$ cat config.mk
export PLATFORM = ihp-sg13g2
export DESIGN_NAME = rs232_tx_gen
export DESIGN_NICKNAME = d
export VERILOG_FILES = /design/src/rtl/rs232_tx_gen.sv
export SDC_FILE = /design/constraint.sdc
export NUM_CORES = 1
export LEC_CHECK = 0
export BUFFER_PORTS_ARGS = -buffer_cell sg13g2_buf_2
export CORE_MARGIN = 24
export CORE_UTILIZATION = 40
export CTS_BUF_LIST = sg13g2_buf_4
export DETAILED_ROUTE_END_ITERATION = 10
export PLACE_DENSITY_LB_ADDON = 0.05
export SYNTH_ARGS = -nofsm -noshare
export SYNTH_HDL_FRONTEND = slang
export SYNTH_SLANG_ARGS = --single-unit
$ cat constraint.sdc
create_clock -name clk -period 3 [get_ports clk]
set_input_delay 0 -clock clk [delete_from_list [all_inputs] [get_ports clk]]
set_output_delay 0 -clock clk [all_outputs]
set_load 0.05 [all_outputs]
$ cat src/rtl/rs232_tx_gen.sv
// rtl/rs232_tx_gen.sv - FIFO-fed asynchronous 8-bit serial transmitter (start, 8 data LSB first, optional parity, stop)
module rs232_tx_gen #(
    parameter int CLK_DIV = 434,
    parameter int FIFO_AW = 3,
    parameter int PARITY  = 0
) (
    input  logic               clk,
    input  logic               reset,
    input  logic               wr_valid,
    input  logic [7:0]         wr_data,
    output logic               wr_ready,
    output logic               tx,
    output logic               busy,
    output logic [FIFO_AW:0]   fifo_count
);

    localparam int DEPTH = 1 << FIFO_AW;
    localparam int BW    = (CLK_DIV > 2) ? $clog2(CLK_DIV) : 1;

    localparam logic [BW-1:0]      BAUD_LAST = BW'(CLK_DIV - 1);
    localparam logic [BW-1:0]      BAUD_ONE  = BW'(1);
    localparam logic [FIFO_AW:0]   CNT_FULL  = (FIFO_AW + 1)'(DEPTH);
    localparam logic [FIFO_AW:0]   CNT_ONE   = (FIFO_AW + 1)'(1);
    localparam logic [FIFO_AW-1:0] PTR_ONE   = FIFO_AW'(1);

    typedef enum logic [2:0] {
        S_IDLE,
        S_START,
        S_DATA,
        S_PAR,
        S_STOP
    } state_t;

    logic [7:0]         fifo_mem [DEPTH];
    logic [FIFO_AW-1:0] wr_ptr_q, wr_ptr_d;
    logic [FIFO_AW-1:0] rd_ptr_q, rd_ptr_d;
    logic [FIFO_AW:0]   count_q, count_d;

    state_t             state_q, state_d;
    logic [BW-1:0]      baud_q, baud_d;
    logic [2:0]         bit_q, bit_d;
    logic [7:0]         shift_q, shift_d;
    logic               par_q, par_d;
    logic               tx_q, tx_d;

    logic               push;
    logic               pop;
    logic               baud_tick;
    logic [7:0]         head;

    assign wr_ready   = (count_q != CNT_FULL);
    assign push       = wr_valid & wr_ready;
    assign head       = fifo_mem[rd_ptr_q];
    assign baud_tick  = (baud_q == BAUD_LAST);
    assign tx         = tx_q;
    assign busy       = (state_q != S_IDLE) | (count_q != '0);
    assign fifo_count = count_q;

    // Storage array carries no reset; only the pointers and count define validity.
    always_ff @(posedge clk) begin
        if (push) begin
            fifo_mem[wr_ptr_q] <= wr_data;
        end
    end

    always_comb begin
        state_d = state_q;
        baud_d  = baud_q;
        bit_d   = bit_q;
        shift_d = shift_q;
        par_d   = par_q;
        tx_d    = tx_q;
        pop     = 1'b0;

        if (state_q != S_IDLE) begin
            baud_d = baud_tick ? '0 : baud_q + BAUD_ONE;
        end

        case (state_q)
            S_IDLE: begin
                tx_d = 1'b1;
                if (count_q != '0) begin
                    pop = 1'b1;
                end
            end
            S_START: begin
                if (baud_tick) begin
                    state_d = S_DATA;
                    bit_d   = 3'd0;
                    tx_d    = shift_q[0];
                    shift_d = {1'b0, shift_q[7:1]};
                end
            end
            S_DATA: begin
                if (baud_tick) begin
                    if (bit_q == 3'd7) begin
                        if (PARITY != 0) begin
                            state_d = S_PAR;
                            tx_d    = par_q;
                        end else begin
                            state_d = S_STOP;
                            tx_d    = 1'b1;
                        end
                    end else begin
                        bit_d   = bit_q + 3'd1;
                        tx_d    = shift_q[0];
                        shift_d = {1'b0, shift_q[7:1]};
                    end
                end
            end
            S_PAR: begin
                if (baud_tick) begin
                    state_d = S_STOP;
                    tx_d    = 1'b1;
                end
            end
            S_STOP: begin
                if (baud_tick) begin
                    if (count_q != '0) begin
                        pop = 1'b1;
                    end else begin
                        state_d = S_IDLE;
                        tx_d    = 1'b1;
                    end
                end
            end
            default: begin
                state_d = S_IDLE;
                tx_d    = 1'b1;
            end
        endcase

        // Loading a new frame is shared by the idle start and the back-to-back stop-end path.
        if (pop) begin
            state_d = S_START;
            baud_d  = '0;
            bit_d   = 3'd0;
            shift_d = head;
            par_d   = (PARITY == 2) ? ~(^head) : (^head);
            tx_d    = 1'b0;
        end
    end

    always_comb begin
        wr_ptr_d = wr_ptr_q;
        rd_ptr_d = rd_ptr_q;
        count_d  = count_q;
        if (push) begin
            wr_ptr_d = wr_ptr_q + PTR_ONE;
        end
        if (pop) begin
            rd_ptr_d = rd_ptr_q + PTR_ONE;
        end
        if (push && !pop) begin
            count_d = count_q + CNT_ONE;
        end else if (pop && !push) begin
            count_d = count_q - CNT_ONE;
        end
    end

    always_ff @(posedge clk) begin
        if (reset) begin
            state_q  <= S_IDLE;
            baud_q   <= '0;
            bit_q    <= 3'd0;
            shift_q  <= 8'h00;
            par_q    <= 1'b0;
            tx_q     <= 1'b1;
            wr_ptr_q <= '0;
            rd_ptr_q <= '0;
            count_q  <= '0;
        end else begin
            state_q  <= state_d;
            baud_q   <= baud_d;
            bit_q    <= bit_d;
            shift_q  <= shift_d;
            par_q    <= par_d;
            tx_q     <= tx_d;
            wr_ptr_q <= wr_ptr_d;
            rd_ptr_q <= rd_ptr_d;
            count_q  <= count_d;
        end
    end

endmodule

### Word-level counts from Yosys, hierarchy flattened

Memory sizes are Yosys's and may differ from the RTL's. A register that Yosys moved wholly into a read port is not among the register bits.
Cells that the tools add are included.

* register bits after elaboration: 34
* bits in writable memories: 64
* bits of input ports: 11
* word-level logic and storage cells: 92
* memories: 1

* add/subtract/negate cells: 6
* eq/ne operators: 22
* multiplexer cells: 35
* bitwise gates (word level): 3
* reduce and logical (&&, ||, !) cells: 16

Memories
* fifo_mem: depth 8, width 8, read ports 1, clocked after Yosys merged registers in 1, wr ports 1, line 34 `logic [7:0] fifo_mem [DEPTH];`

Operators by type and width (number)
* $mux W3: 11
* $mux W8: 4
* $ne A3 B3 Y1 const B: 7
* $ne A2 B2 Y1 const B: 8
* $pmux W8 S2: 1
* $pmux W3 S5: 1
* $reduce_and A7 Y1: 2
* $mux W1: 12
* $add A3 B1 Y3 const B: 3
* $add A9 B1 Y9 const B: 1
* $eq A9 B9 Y1 const B: 1
* $mux W9: 1
* $mux W4: 2
* $reduce_and A4 Y1: 2
* $eq A3 B2 Y1 const B: 2
* $eq A3 B3 Y1 const B: 2
* $pmux W3 S2: 1
* $reduce_bool A3 Y1: 2
* $reduce_and A5 Y1: 1
* $add A4 B1 Y4 const B: 1
* $ne A4 B4 Y1 const B: 1
* $pmux W1 S4: 1
* $reduce_bool A2 Y1: 2
* $reduce_bool A4 Y1: 1
* other kinds (10): 12

### Logic depth before layout (Yosys ltp)

Gate-level depths: netlist (run 1).

* depth after elaboration: 7
* mapped depth: 8
* mapped depth without buffers: 5

### Worst setup path after synthesis (run 1)

Ideal clock, no wire load.

* path kind: reg2reg
* start point: register count_q[0] (netlist: fifo_count[0])
* end point: register count_q[2] (netlist: fifo_count[2])
* data arrival time: 1.216 ns
* path slack: 1.663 ns
* stages on the path, launching flop included: 8
* path buffers: 2
* clock period less this slack: 1.337 ns
* cell sequence: dfrbpq_1 -> buf_8 -> nor4_1 -> nor4_2 -> and2_1 -> buf_4 -> a22oi_1 -> mux2_1

* word-level cells in the longest chain between the ends: 7

RTL lines
* start, declared: line 37 `logic [FIFO_AW:0] count_q, count_d;`
* start signal, assigned: line 181 `count_q <= count_d;`
* $reduce_bool A4 Y1: line 82, 119
* $mux W1: line 82, 119
* $mux W1: line 118 `if (baud_tick) begin`
* $pmux W1 S2: line 79 `case (state_q)`
* $logic_not A1 Y1: line 154 `if (push && !pop) begin`
* $logic_and A1 B1 Y1: line 154
* $mux W4 / $reduce_bool A2 Y1 (equally long branches)

Parallel ways exist; a longest one is shown, timed or not. The select of a mux whose other input is x is not followed.
A chain may end at the register's enable or synchronous reset.

### Final worst setup path (run 1)

* start point: register count_q[3] (netlist: fifo_count[3])
* end point: register count_q[3] (netlist: fifo_count[3])

The elaborated chain is that of the path after synthesis.

==> flow_summary.json, run 1 <==
{
  "status": "complete, but fails checks",
  "violations": "max-fanout violations",
  "power_density_nw_per_um2": 344,
  "critPathKind": "flop to flop",
  "ioPinCount": 18,
  "row_count": 39,
  "ys_types": 35,
  "synth-xor-area-share_pct": 2.09,
  "chipHeight_um": 198,
  "crit_path_frequent_cell": "nor4_1",
  "final_util_pct": 45.9,
  "wl_metal4_um": 67,
  "overflow": 0,
  "wl_metal2_um": 7380,
  "die_w_um": 198,
  "cts-root-buf": "buf_4",
  "first_pass_iters": 4,
  "mostFrequentLayoutCells": "dfrbpq_1, tiehi, mux2_1",
  "min_period_ns": 1.74,
  "cts.sinks": 101,
  "synth_comb_area_leader": "multiplexers",
  "fin_skew_ns": 0.00575,
  "yosys_most_used_dff": "dfrbpq_1",
  "slew_violations": 0,
  "clk_latency_ns": 0.31,
  "peakVddDrop_uv": 1950,
  "cp_slowest_cell": "nor4_1",
  "cp.arrival_ns": 1.93,
  "area_delta_synth_final_pct": 12.5,
  "critPathLaunchType": "flop",
  "hold_viol": 0,
  "synth-seq-area-share_pct": 54.9,
  "cts_tree": "built",
  "fin_crit_sh_pct": 57.9,
  "grt_pass1_vias": 3341,
  "gp_congestion": 0.465,
  "diodes": 0,
  "vias_per_cell": 5.72,
  "wl_metal3_um": 6600,
  "critical_path.cell_chain": "nor4_1, nor4_2, and2_1, nor4_1, dlygate4sd3_1, a21o_1",
  "drive_above_1_share_pct": 8.42,
  "syn_area_um2": 9010,
  "hpwl_um": 10000,
  "cp_max_fo": 6,
  "clk_path_buf_depth": 2,
  "endpoint_kind": "flop",
  "cts_max_level": 4,
  "grt_pass1_wl_um": 22200,
  "drt_iter0_drc": 89,
  "cap_violations": 0,
  "syn_inst": 408,
  "vias": 3121,
  "coreArea_um2": 22100,
  "drc": 0,
  "final-setup-viol-count": 0,
  "max_slew.worst_pin.slew_ns": 0.804,
  "portBuffers": 17,
  "synth_compound_area_share_pct": 5.31,
  "grt_use_total_pct": 5.10,
  "setup_tns_ns": 0,
  "rsz0062_at_grt": "false",
  "taps": 0,
  "cts_post_setup_buffers_inserted": 0,
  "synth-seq-cells": 101,
  "p_leak_nw": 789,
  "initial_core_util_pct": 40.8,
  "routed_wirelength_um": 14100,
  "wire_per_inst_um": 25.7,
  "ys.warnings.count": 1,
  "fmax_mhz": 576,
  "antenna_found_initial": 0,
  "clkSlewWorstSetupHoldPaths_ns": 0.05,
  "synth_area_per_cell_um2": 22.1,
  "grt_max_degree": 17,
  "hp-class": "primary input to flop",
  "synthSimpleGateAreaFrac_pct": 11.2,
  "worst_ep_required_time_ns": 3.19,
  "drv_fanout": 1,
  "slew_headroom_pct": 67.9,
  "synthMuxAreaShare_pct": 21.5,
  "cts_buffers": 17,
  "ant_nets": 0,
  "dieArea_um2": 39200,
  "cpPeakStageDelay_ns": 0.40,
  "layout.nets": 548
}
[registers in the layout, summed over array words and instances, names as in the netlist, named ones only]
register,flops
fifo_mem,64
baud_q,9
shift_q,8
fifo_count,4
bit_q,3
rd_ptr_q,3
state_q,3
wr_ptr_q,3
tx,1
[logic make-up (layout without fill, tap and decap cells)]
| kind of cell | Yosys count | count (layout) |
|---|---|---|
| compound gates | 48 | 48 |
| xor+xnor | 13 | 13 |
| buf+inv | 50 | 88 |
| flops | 101 | 101 |
| mux | 89 | 89 |
| other cells | 1 | 101 |
| simple gates | 106 | 106 |
[stage by stage]
stage	instance area, um2	setup WS [ns]	std cells	power (mW)	hold slack [ns]
after floorplan	9740	1.66	508	2.87	0.178
after global placement	9650	1.30	507	2.99	0.255
after detailed placement	9650	1.30	507	3.00	0.254
after CTS	10100	1.28	546	3.52	0.293
after global routing	10100	1.13	546	3.66	0.286
final	10100	1.26	546	3.49	0.311
[timing repair]
| item | CTS | global route |
|---|---|---|
| hold buffers | 11 | 0 |
| hold endpoints to repair | 71 | 0 |
| resized for setup | 0 | 0 |
[critical path: cells and delay by family, from the launching register on]
family                 cells  cell delay [ns]
buffers and inverters      1             0.40
AOI/OAI and AO/OA          1             0.07
and+or+nand+nor            4             0.91
DFF                        1             0.24
[cell usage after synthesis, types with 8 or more instances]
master,n,share of area (%)
nand3_1,16,1.6
nor2_1,20,1.6
nand2_1,13,1.0
buf_2,14,1.4
mux4_1,16,6.8
inv_1,13,0.79
buf_1,14,1.1
nor2b_1,9,0.91
mux2_1,72,14
dfrbpq_1,101,55
o21ai_1,8,0.81
nor3_1,14,1.4
a21oi_1,27,2.7
[where the power goes]
part	internal, mW	total, mW	switching, mW
Clock	0.218	0.522	0.303
Sequential	2.13	2.24	0.109
Combinational	0.381	0.727	0.346
Total	2.73	3.49	0.757
[per-layer routing]
layer   global-route usage, %  vias to the layer above  share of wire, %
Metal4                      0                        0              0.48
Metal1                      -                     1706                 -
Metal2                   11.9                     1400                53
Metal3                   8.83                       15                47
Metal5                      0                        -                 0
[worst paths after layout]
| check | startpoint | endpoint | slack, ns | depth (start not counted) |
|---|---|---|---|---|
| worst max-delay path | fifo_count[3]$_SDFFE_PP0P_ | fifo_count[3]$_SDFFE_PP0P_ | 1.26 | 6 |
| worst min-delay path | wr_data[2] | fifo_mem[2][2]$_DFFE_PP_ | 0.31 | 3 |
| worst max register to register | fifo_count[3]$_SDFFE_PP0P_ | fifo_count[3]$_SDFFE_PP0P_ | 1.26 | 6 |
| worst min register to register | shift_q[3]$_SDFFE_PP0P_ | shift_q[3]$_SDFFE_PP0P_ | 0.31 | 2 |
[final cells by class]
| class | count | area [um2] |
|---|---|---|
| inverter | 13 | 70.8 |
| fill | 1289 | 11900 |
| timing repair buffer | 47 | 472 |
| multi-input combinational | 256 | 3610 |
| tie | 101 | 733 |
| clock buffer | 17 | 247 |
| clock inverter | 11 | 59.9 |
| sequential | 101 | 4950 |
Power figures use the tool's default switching activity.
==> run 2: changes to the inputs <==
--- a/config.mk
+++ b/config.mk
@@ -5,6 +5,7 @@
 export SDC_FILE = /design/constraint.sdc
 export NUM_CORES = 1
 export LEC_CHECK = 0
+export ABC_AREA = 1
 export BUFFER_PORTS_ARGS = -buffer_cell sg13g2_buf_2
 export CORE_MARGIN = 24
 export CORE_UTILIZATION = 40
==> constraint.sdc (replaced) <==
create_clock -name clk -period 1.7 [get_ports clk]
set_input_delay 0 -clock clk [delete_from_list [all_inputs] [get_ports clk]]
set_output_delay 0 -clock clk [all_outputs]
set_load 0.05 [all_outputs]
==> run 2 against run 1 <==
The flow still finishes with violations (max-fanout violations). Register-to-register slack worse by 0.99 ns. Worst hold slack lost 0.29 ns. Die area down 0.55%. Largest cell class unchanged. Sequential power grew 95%. Utilization rose by 1.8 points. Synthesized cell count increased by 40%. Sequential cell count stayed put. Highest routed layer is now Metal5. Critical path depth increased by 5. Cell area up 0.88%. Critical path type unchanged. Setup slack lost 0.99 ns. Clock power rose by 76%.
==> flow_summary.json, run 2 <==
{
  "portBuffers": 17,
  "vias_per_cell": 5.49,
  "min_period_ns": 1.43,
  "overflow": 0,
  "cts_buffers": 17,
  "setup_slack_ns": 0.269,
  "mostFrequentLayoutCells": "o21ai_1, dfrbpq_1, tiehi",
  "fin_crit_sh_pct": 84.2,
  "ff_latch_area_um2": 4950,
  "ant_nets": 0,
  "clkSlewWorstSetupHoldPaths_ns": 0.05,
  "cts_max_level": 4,
  "p_leak_nw": 730,
  "p_sw_share_pct": 29.1,
  "critical_path.cell_chain": "nand2_2, nor2_2, nand3_1, nand2_2, nand2_2, buf_1, nor2b_2, nand2_1, inv_1, o21ai_1, a21oi_1",
  "critPathKind": "flop to flop",
  "drc": 0,
  "drive_above_1_share_pct": 8.33,
  "clk_latency_ns": 0.30,
  "reg.largest.list": "fifo_mem (64), baud_q (9), shift_q (8)",
  "r2r-end": "rd_ptr_q[2]$_SDFFE_PP0P_",
  "setup_tns_ns": 0,
  "finalHoldWorstSlack_ns": 0.0211,
  "synth-seq-area-share_pct": 55.3,
  "cts-root-buf": "buf_4",
  "p_int_mw": 5.29,
  "ys_top_cells_by_count": "dfrbpq_1, o21ai_1, nand2_1",
  "ys.warnings.count": 1,
  "p_seq_share_pct": 58.5,
  "multiInputGateArea_um2": 3460,
  "cap_violations": 0,
  "fin_skew_ns": 0.00666,
  "vias": 4022,
  "largest_register_ffs": 64,
  "p_switching_mw": 2.17,
  "final.fill_count": 1317,
  "dieArea_um2": 39000,
  "yosys_most_used_dff": "dfrbpq_1",
  "cpPeakStageDelay_ns": 0.23,
  "preCtsSetupSlack_ns": 0.276,
  "grt_max_degree": 17,
  "cp_max_fo": 6,
  "peakVddDrop_uv": 23900,
  "synth_top_area_share_pct": 55.3,
  "max_slew.worst_pin.slew_ns": 0.322,
  "min_to": "fifo_mem[7][1]$_DFFE_PP_",
  "r2r_start": "baud_q[5]$_SDFFE_PP0P_",
  "slew_violations": 0,
  "fmax_mhz": 699,
  "chipHeight_um": 198,
  "final-setup-viol-count": 0,
  "syn_area_um2": 8950,
  "ys_types": 29,
  "crit_path_frequent_cell": "nand2_2",
  "row_count": 38,
  "ioPinCount": 18,
  "syn_inst": 572,
  "rsz0062_at_grt": "false",
  "grt_pass1_vias": 4135,
  "cp.arrival_ns": 1.60,
  "yosysTopAreaCell": "dfrbpq_1",
  "grt_pass1_wl_um": 25800,
  "coreArea_um2": 21400,
  "synth_area_leaders": "dfrbpq_1, o21ai_1, nand2_1",
  "r2r_cells": 11,
  "dp_cells": 702,
  "hp-class": "primary input to flop",
  "violations": "max-fanout violations",
  "stdcell_count": 732,
  "slew_headroom_pct": 87.1,
  "antenna_found_initial": 0,
  "drv_fanout": 1,
  "gp_congestion": 0.466,
  "layout.nets": 734,
  "pwr-share-clk_pct": 12.3,
  "whs_path_depth": 3,
  "taps": 0,
  "grt_use_total_pct": 5.83,
  "clk_path_buf_depth": 2,
  "cts.sinks": 101,
  "endpoint_kind": "flop",
  "synth_area_per_cell_um2": 15.6,
  "area_delta_synth_final_pct": 14.3,
  "power.total_mw": 7.45,
  "rrSetupSlack_ns": 0.27,
  "pwr-share-comb_pct": 29.2,
  "diodes": 0,
  "wire_per_inst_um": 22.1,
  "hold_viol": 0,
  "die_w_um": 198,
  "synth-seq-cells": 101,
  "hpwl_um": 12300,
  "drt_iter0_drc": 201,
  "worst_ep_required_time_ns": 1.87,
  "status": "complete, but fails checks",
  "cts_tree": "built",
  "cp_slowest_cell": "dfrbpq_1",
  "largest-register": "fifo_mem",
  "worstHoldStart": "wr_data[1]",
  "routed_wirelength_um": 16200,
  "critPathLaunchType": "flop",
  "cts_post_setup_buffers_inserted": 0,
  "first_pass_iters": 4,
  "initial_core_util_pct": 41.7,
  "power_density_nw_per_um2": 729
}
[run 2: cell types whose count changed in the layout (fill, tap and decap cells not counted), moves of 6 or more]
cell           change
o21ai_1           +93
nand2_1           +78
mux2_1            -72
inv_1             +32
nand2b_1          +31
a21oi_1           +27
buf_1             +17
mux4_1            -16
nor2_1            +10
dlygate4sd3_1      -9
nand3_1            +9
nand2_2            +7
xor2_1             -6
[run 2: how the worst max path moves through the flow]
stage / cells past startpoint / end / slack, ns / from
final: 11 / rd_ptr_q[2]$_SDFFE_PP0P_ / 0.27 / baud_q[5]$_SDFFE_PP0P_
after global routing: 11 / rd_ptr_q[2]$_SDFFE_PP0P_ / 0.10 / baud_q[5]$_SDFFE_PP0P_
after CTS: 11 / rd_ptr_q[2]$_SDFFE_PP0P_ / 0.25 / baud_q[5]$_SDFFE_PP0P_
after detailed placement: 11 / rd_ptr_q[2]$_SDFFE_PP0P_ / 0.28 / baud_q[5]$_SDFFE_PP0P_
after global placement: 7 / fifo_mem[4][4]$_DFFE_PP_ / 0.32 / fifo_count[0]$_SDFFE_PP0P_
after floorplan: 9 / fifo_mem[0][6]$_DFFE_PP_ / 0.23 / fifo_count[0]$_SDFFE_PP0P_
[run 2: layout make-up]
class	instances	area share (%)
sequential	101	48.4
multi-input combinational	392	33.8
tie	101	7.17
timing repair buffer	57	4.56
inverter	53	3.10
clock buffer	17	2.41
clock inverter	11	0.585
[run 2: layer usage]
layer / vias up / global-route usage [%] / wire length (um) / part of all wire [%]
Metal2: 1776 / 13.3 / 8190 / 51
Metal3: 65 / 10.2 / 7540 / 47
Metal1: 2179 / - / - / -
Metal4: 2 / 0.170 / 437 / 2.7
Metal5: - / 0 / 29 / 0.18
[run 2: stage by stage]
step,util [%],instance area [um2]
5_1_grt,47.7,10200
2_1_floorplan,-,9670
4_1_cts,47.6,10200
3_5_place_dp,46.1,9890
6_report,47.7,10200
3_3_place_gp,46.1,9890
[run 2: power by group through the flow]
stage | clock network, mW | registers [mW] | logic [mW]
2_1_floorplan | 0 | 4.39 | 1.63
3_3_place_gp | 0 | 4.40 | 2.16
3_5_place_dp | 0 | 4.42 | 2.18
4_1_cts | 0.963 | 4.37 | 2.20
5_1_grt | 1.06 | 4.41 | 2.48
6_report | 0.919 | 4.36 | 2.18
[run 2: logic make-up after synthesis]
kind of cell	count (synthesis)	share of synthesized area (%)
buffers and inverters	78	5.98
DFF	101	55.3
AOI/OAI and AO/OA	162	16.8
and+or+nand+nor	224	20.9
other	1	0.0811
xor gates and xnor gates	6	0.973
[run 2: worst max-delay path: cells and delay by family, from the launching register on]
family | cells | cell delay (ns)
buffers and inverters | 2 | 0.22
AOI/OAI and AO/OA | 2 | 0.17
DFF | 1 | 0.23
and+or+nand+nor | 7 | 0.67
[run 2: timing repair]
item	4_1_cts	5_1_grt
resized for setup	0	0
hold endpoints to repair	4	1
hold buffers	1	1
==> run 3: changes to the inputs <==
==> constraint.sdc (replaced) <==
create_clock -name clk -period 1.27 [get_ports clk]
set_input_delay 0 -clock clk [delete_from_list [all_inputs] [get_ports clk]]
set_output_delay 0 -clock clk [all_outputs]
set_load 0.05 [all_outputs]
==> run 3 against run 2 <==
The flow still finishes with violations (max-fanout violations). Combinational power up 71%. Count of clock-buffer cells in the layout unchanged. Setup slack worse by 0.23 ns. Critical endpoint is now fifo_count[0]$_SDFFE_PP0P_.
==> flow_summary.json, run 3 (synthesis gave the netlist of run 2 again) <==
{
  "status": "complete, but fails checks",
  "violations": "max-fanout violations",
  "r2r_cells": 12,
  "p_int_mw": 7.68,
  "die_w_um": 198,
  "pwr-share-comb_pct": 34.7,
  "p_sw_share_pct": 28.5,
  "cts-root-buf": "buf_4",
  "slew_violations": 0,
  "p_switching_mw": 3.07,
  "grt_use_total_pct": 5.73,
  "layout.nets": 784,
  "cts_max_level": 4,
  "endpoint_kind": "flop",
  "cts_buffers": 17,
  "largest_register_ffs": 64,
  "grt_pass1_wl_um": 26000,
  "largest-register": "fifo_mem",
  "ioPinCount": 18,
  "hp-class": "primary input to flop",
  "initial_core_util_pct": 41.7,
  "fmax_mhz": 813,
  "hpwl_um": 12100,
  "wl_metal3_um": 7680,
  "overflow": 0,
  "cp_max_fo": 8,
  "fin_crit_sh_pct": 96.9,
  "portBuffers": 17,
  "worstHoldStart": "wr_data[0]",
  "antenna_found_initial": 0,
  "clk_latency_ns": 0.29,
  "wl_metal4_um": 181,
  "setup_tns_ns": 0,
  "reg.largest.list": "fifo_mem (64), baud_q (9), shift_q (8)",
  "mostFrequentLayoutCells": "o21ai_1, tiehi, dfrbpq_1",
  "grt_max_degree": 17,
  "taps": 0,
  "finalHoldWorstSlack_ns": 0.0167,
  "cap_violations": 0,
  "pwr-share-clk_pct": 11.3,
  "gp_congestion": 0.466,
  "power_density_nw_per_um2": 984,
  "chipHeight_um": 198,
  "whs_path_depth": 3,
  "final_util_pct": 51.0,
  "routed_wirelength_um": 16200,
  "cp.arrival_ns": 1.40,
  "r2r_start": "baud_q[2]$_SDFFE_PP0P_",
  "slew_headroom_pct": 90.4,
  "wire_per_inst_um": 20.7,
  "dieArea_um2": 39000,
  "ant_nets": 0,
  "fin_skew_ns": 0.00766,
  "critPathLaunchType": "flop",
  "r2r-end": "fifo_count[0]$_SDFFE_PP0P_",
  "clk_path_buf_depth": 2,
  "wl_metal2_um": 8350,
  "peakVddDrop_uv": 15600,
  "hold_viol": 0,
  "coreArea_um2": 21400,
  "clkSlewWorstSetupHoldPaths_ns": 0.05,
  "rrSetupSlack_ns": 0.04,
  "vias": 4080,
  "rsz0062_at_grt": "true",
  "startpoint": "baud_q[2]$_SDFFE_PP0P_",
  "vias_per_cell": 5.22,
  "row_count": 38,
  "drt_iter0_drc": 147,
  "worst_ep_required_time_ns": 1.44,
  "cts.sinks": 101,
  "first_pass_iters": 5,
  "critical_path.endpoint": "fifo_count[0]$_SDFFE_PP0P_",
  "drv_fanout": 1,
  "drive_above_1_share_pct": 15.5,
  "drc": 0,
  "final-setup-viol-count": 0,
  "min_period_ns": 1.23,
  "area_delta_synth_final_pct": 22.1,
  "max_slew.worst_pin.slew_ns": 0.240,
  "cts_tree": "built",
  "p_leak_nw": 693,
  "diodes": 0,
  "grt_pass1_vias": 4277,
  "p_seq_share_pct": 54.0,
  "critPathKind": "flop to flop"
}
[run 3: cell count changes in the layout (fill, tap and decap cells not counted), moves of 9 or more]
cell	previous run	this run
buf_2	19	28
nand2_2	8	17
nand2_1	91	82
dfrbpq_1	101	92
buf_1	36	60
buf_4	17	27
dfrbpq_2	0	9
[run 3: metal layers]
| metal | up-vias | share of wire, % | global-route usage, % |
|---|---|---|---|
| Metal1 | 2281 | - | - |
| Metal2 | 1761 | 51 | 13.1 |
| Metal3 | 38 | 47 | 10.1 |
| Metal4 | 0 | 1.1 | 0 |
| Metal5 | - | 0 | 0 |
[run 3: worst min-delay path by stage]
| stage | slack, ns | to |
|---|---|---|
| CTS | 0.01 | fifo_mem[3][0]$_DFFE_PP_ |
| detailed placement | 0.18 | state_q[0]$_SDFFE_PP0P_ |
| floorplan | 0.21 | fifo_mem[0][0]$_DFFE_PP_ |
| global route | 0.01 | fifo_mem[1][0]$_DFFE_PP_ |
| global placement | 0.17 | state_q[0]$_SDFFE_PP0P_ |
| finish | 0.02 | fifo_mem[1][0]$_DFFE_PP_ |
[run 3: power groups by stage]
stage / registers [mW] / logic (mW) / clock network (mW)
6_report: 5.81 / 3.73 / 1.21
5_1_grt: 5.88 / 4.17 / 1.39
4_1_cts: 5.81 / 3.29 / 1.27
3_5_place_dp: 5.88 / 3.23 / 0
3_3_place_gp: 5.86 / 3.21 / 0
2_1_floorplan: 5.89 / 2.18 / 0
[run 3: what timing repair did]
action,4_1_cts,5_1_grt
gates resized for setup,2,37
setup endpoints to repair,11,50
hold buffers,1,0
setup buffers,2,26
pin swaps,1,17
endpoints found under the hold margin,4,0
[run 3: area by class of cell]
class	instances	area (um2)
Fill cell	1291	10500
Sequential cell	101	4960
Multi-Input combinational cell	392	3550
Timing Repair Buffer	107	1040
Tie cell	101	733
Inverter	53	330
Clock buffer	17	247
Clock inverter	11	59.9
[run 3: metrics by stage]
step | instance area (um2) | cells | setup slack [ns] | power [mW]
after floorplan | 9690 | 672 | 0.00640 | 8.07
after global placement | 10200 | 725 | -0.0107 | 9.07
after detailed placement | 10200 | 725 | -0.0461 | 9.11
after CTS | 10600 | 756 | -0.00446 | 10.4
after global routing | 10900 | 782 | -0.0824 | 11.4
final | 10900 | 782 | 0.0396 | 10.7
[run 3: worst max-delay path, stage by stage, from the launching register on]
cell and delay [ns]:
dfrbpq_2 0.20, inv_4 0.03, nand2_2 0.04, nor2_2 0.07
nand3_1 0.15, nand2_2 0.06, nand2_2 0.06, buf_8 0.09
buf_1 0.07, xnor2_1 0.07, buf_4 0.13, buf_1 0.08
a21oi_1 0.06
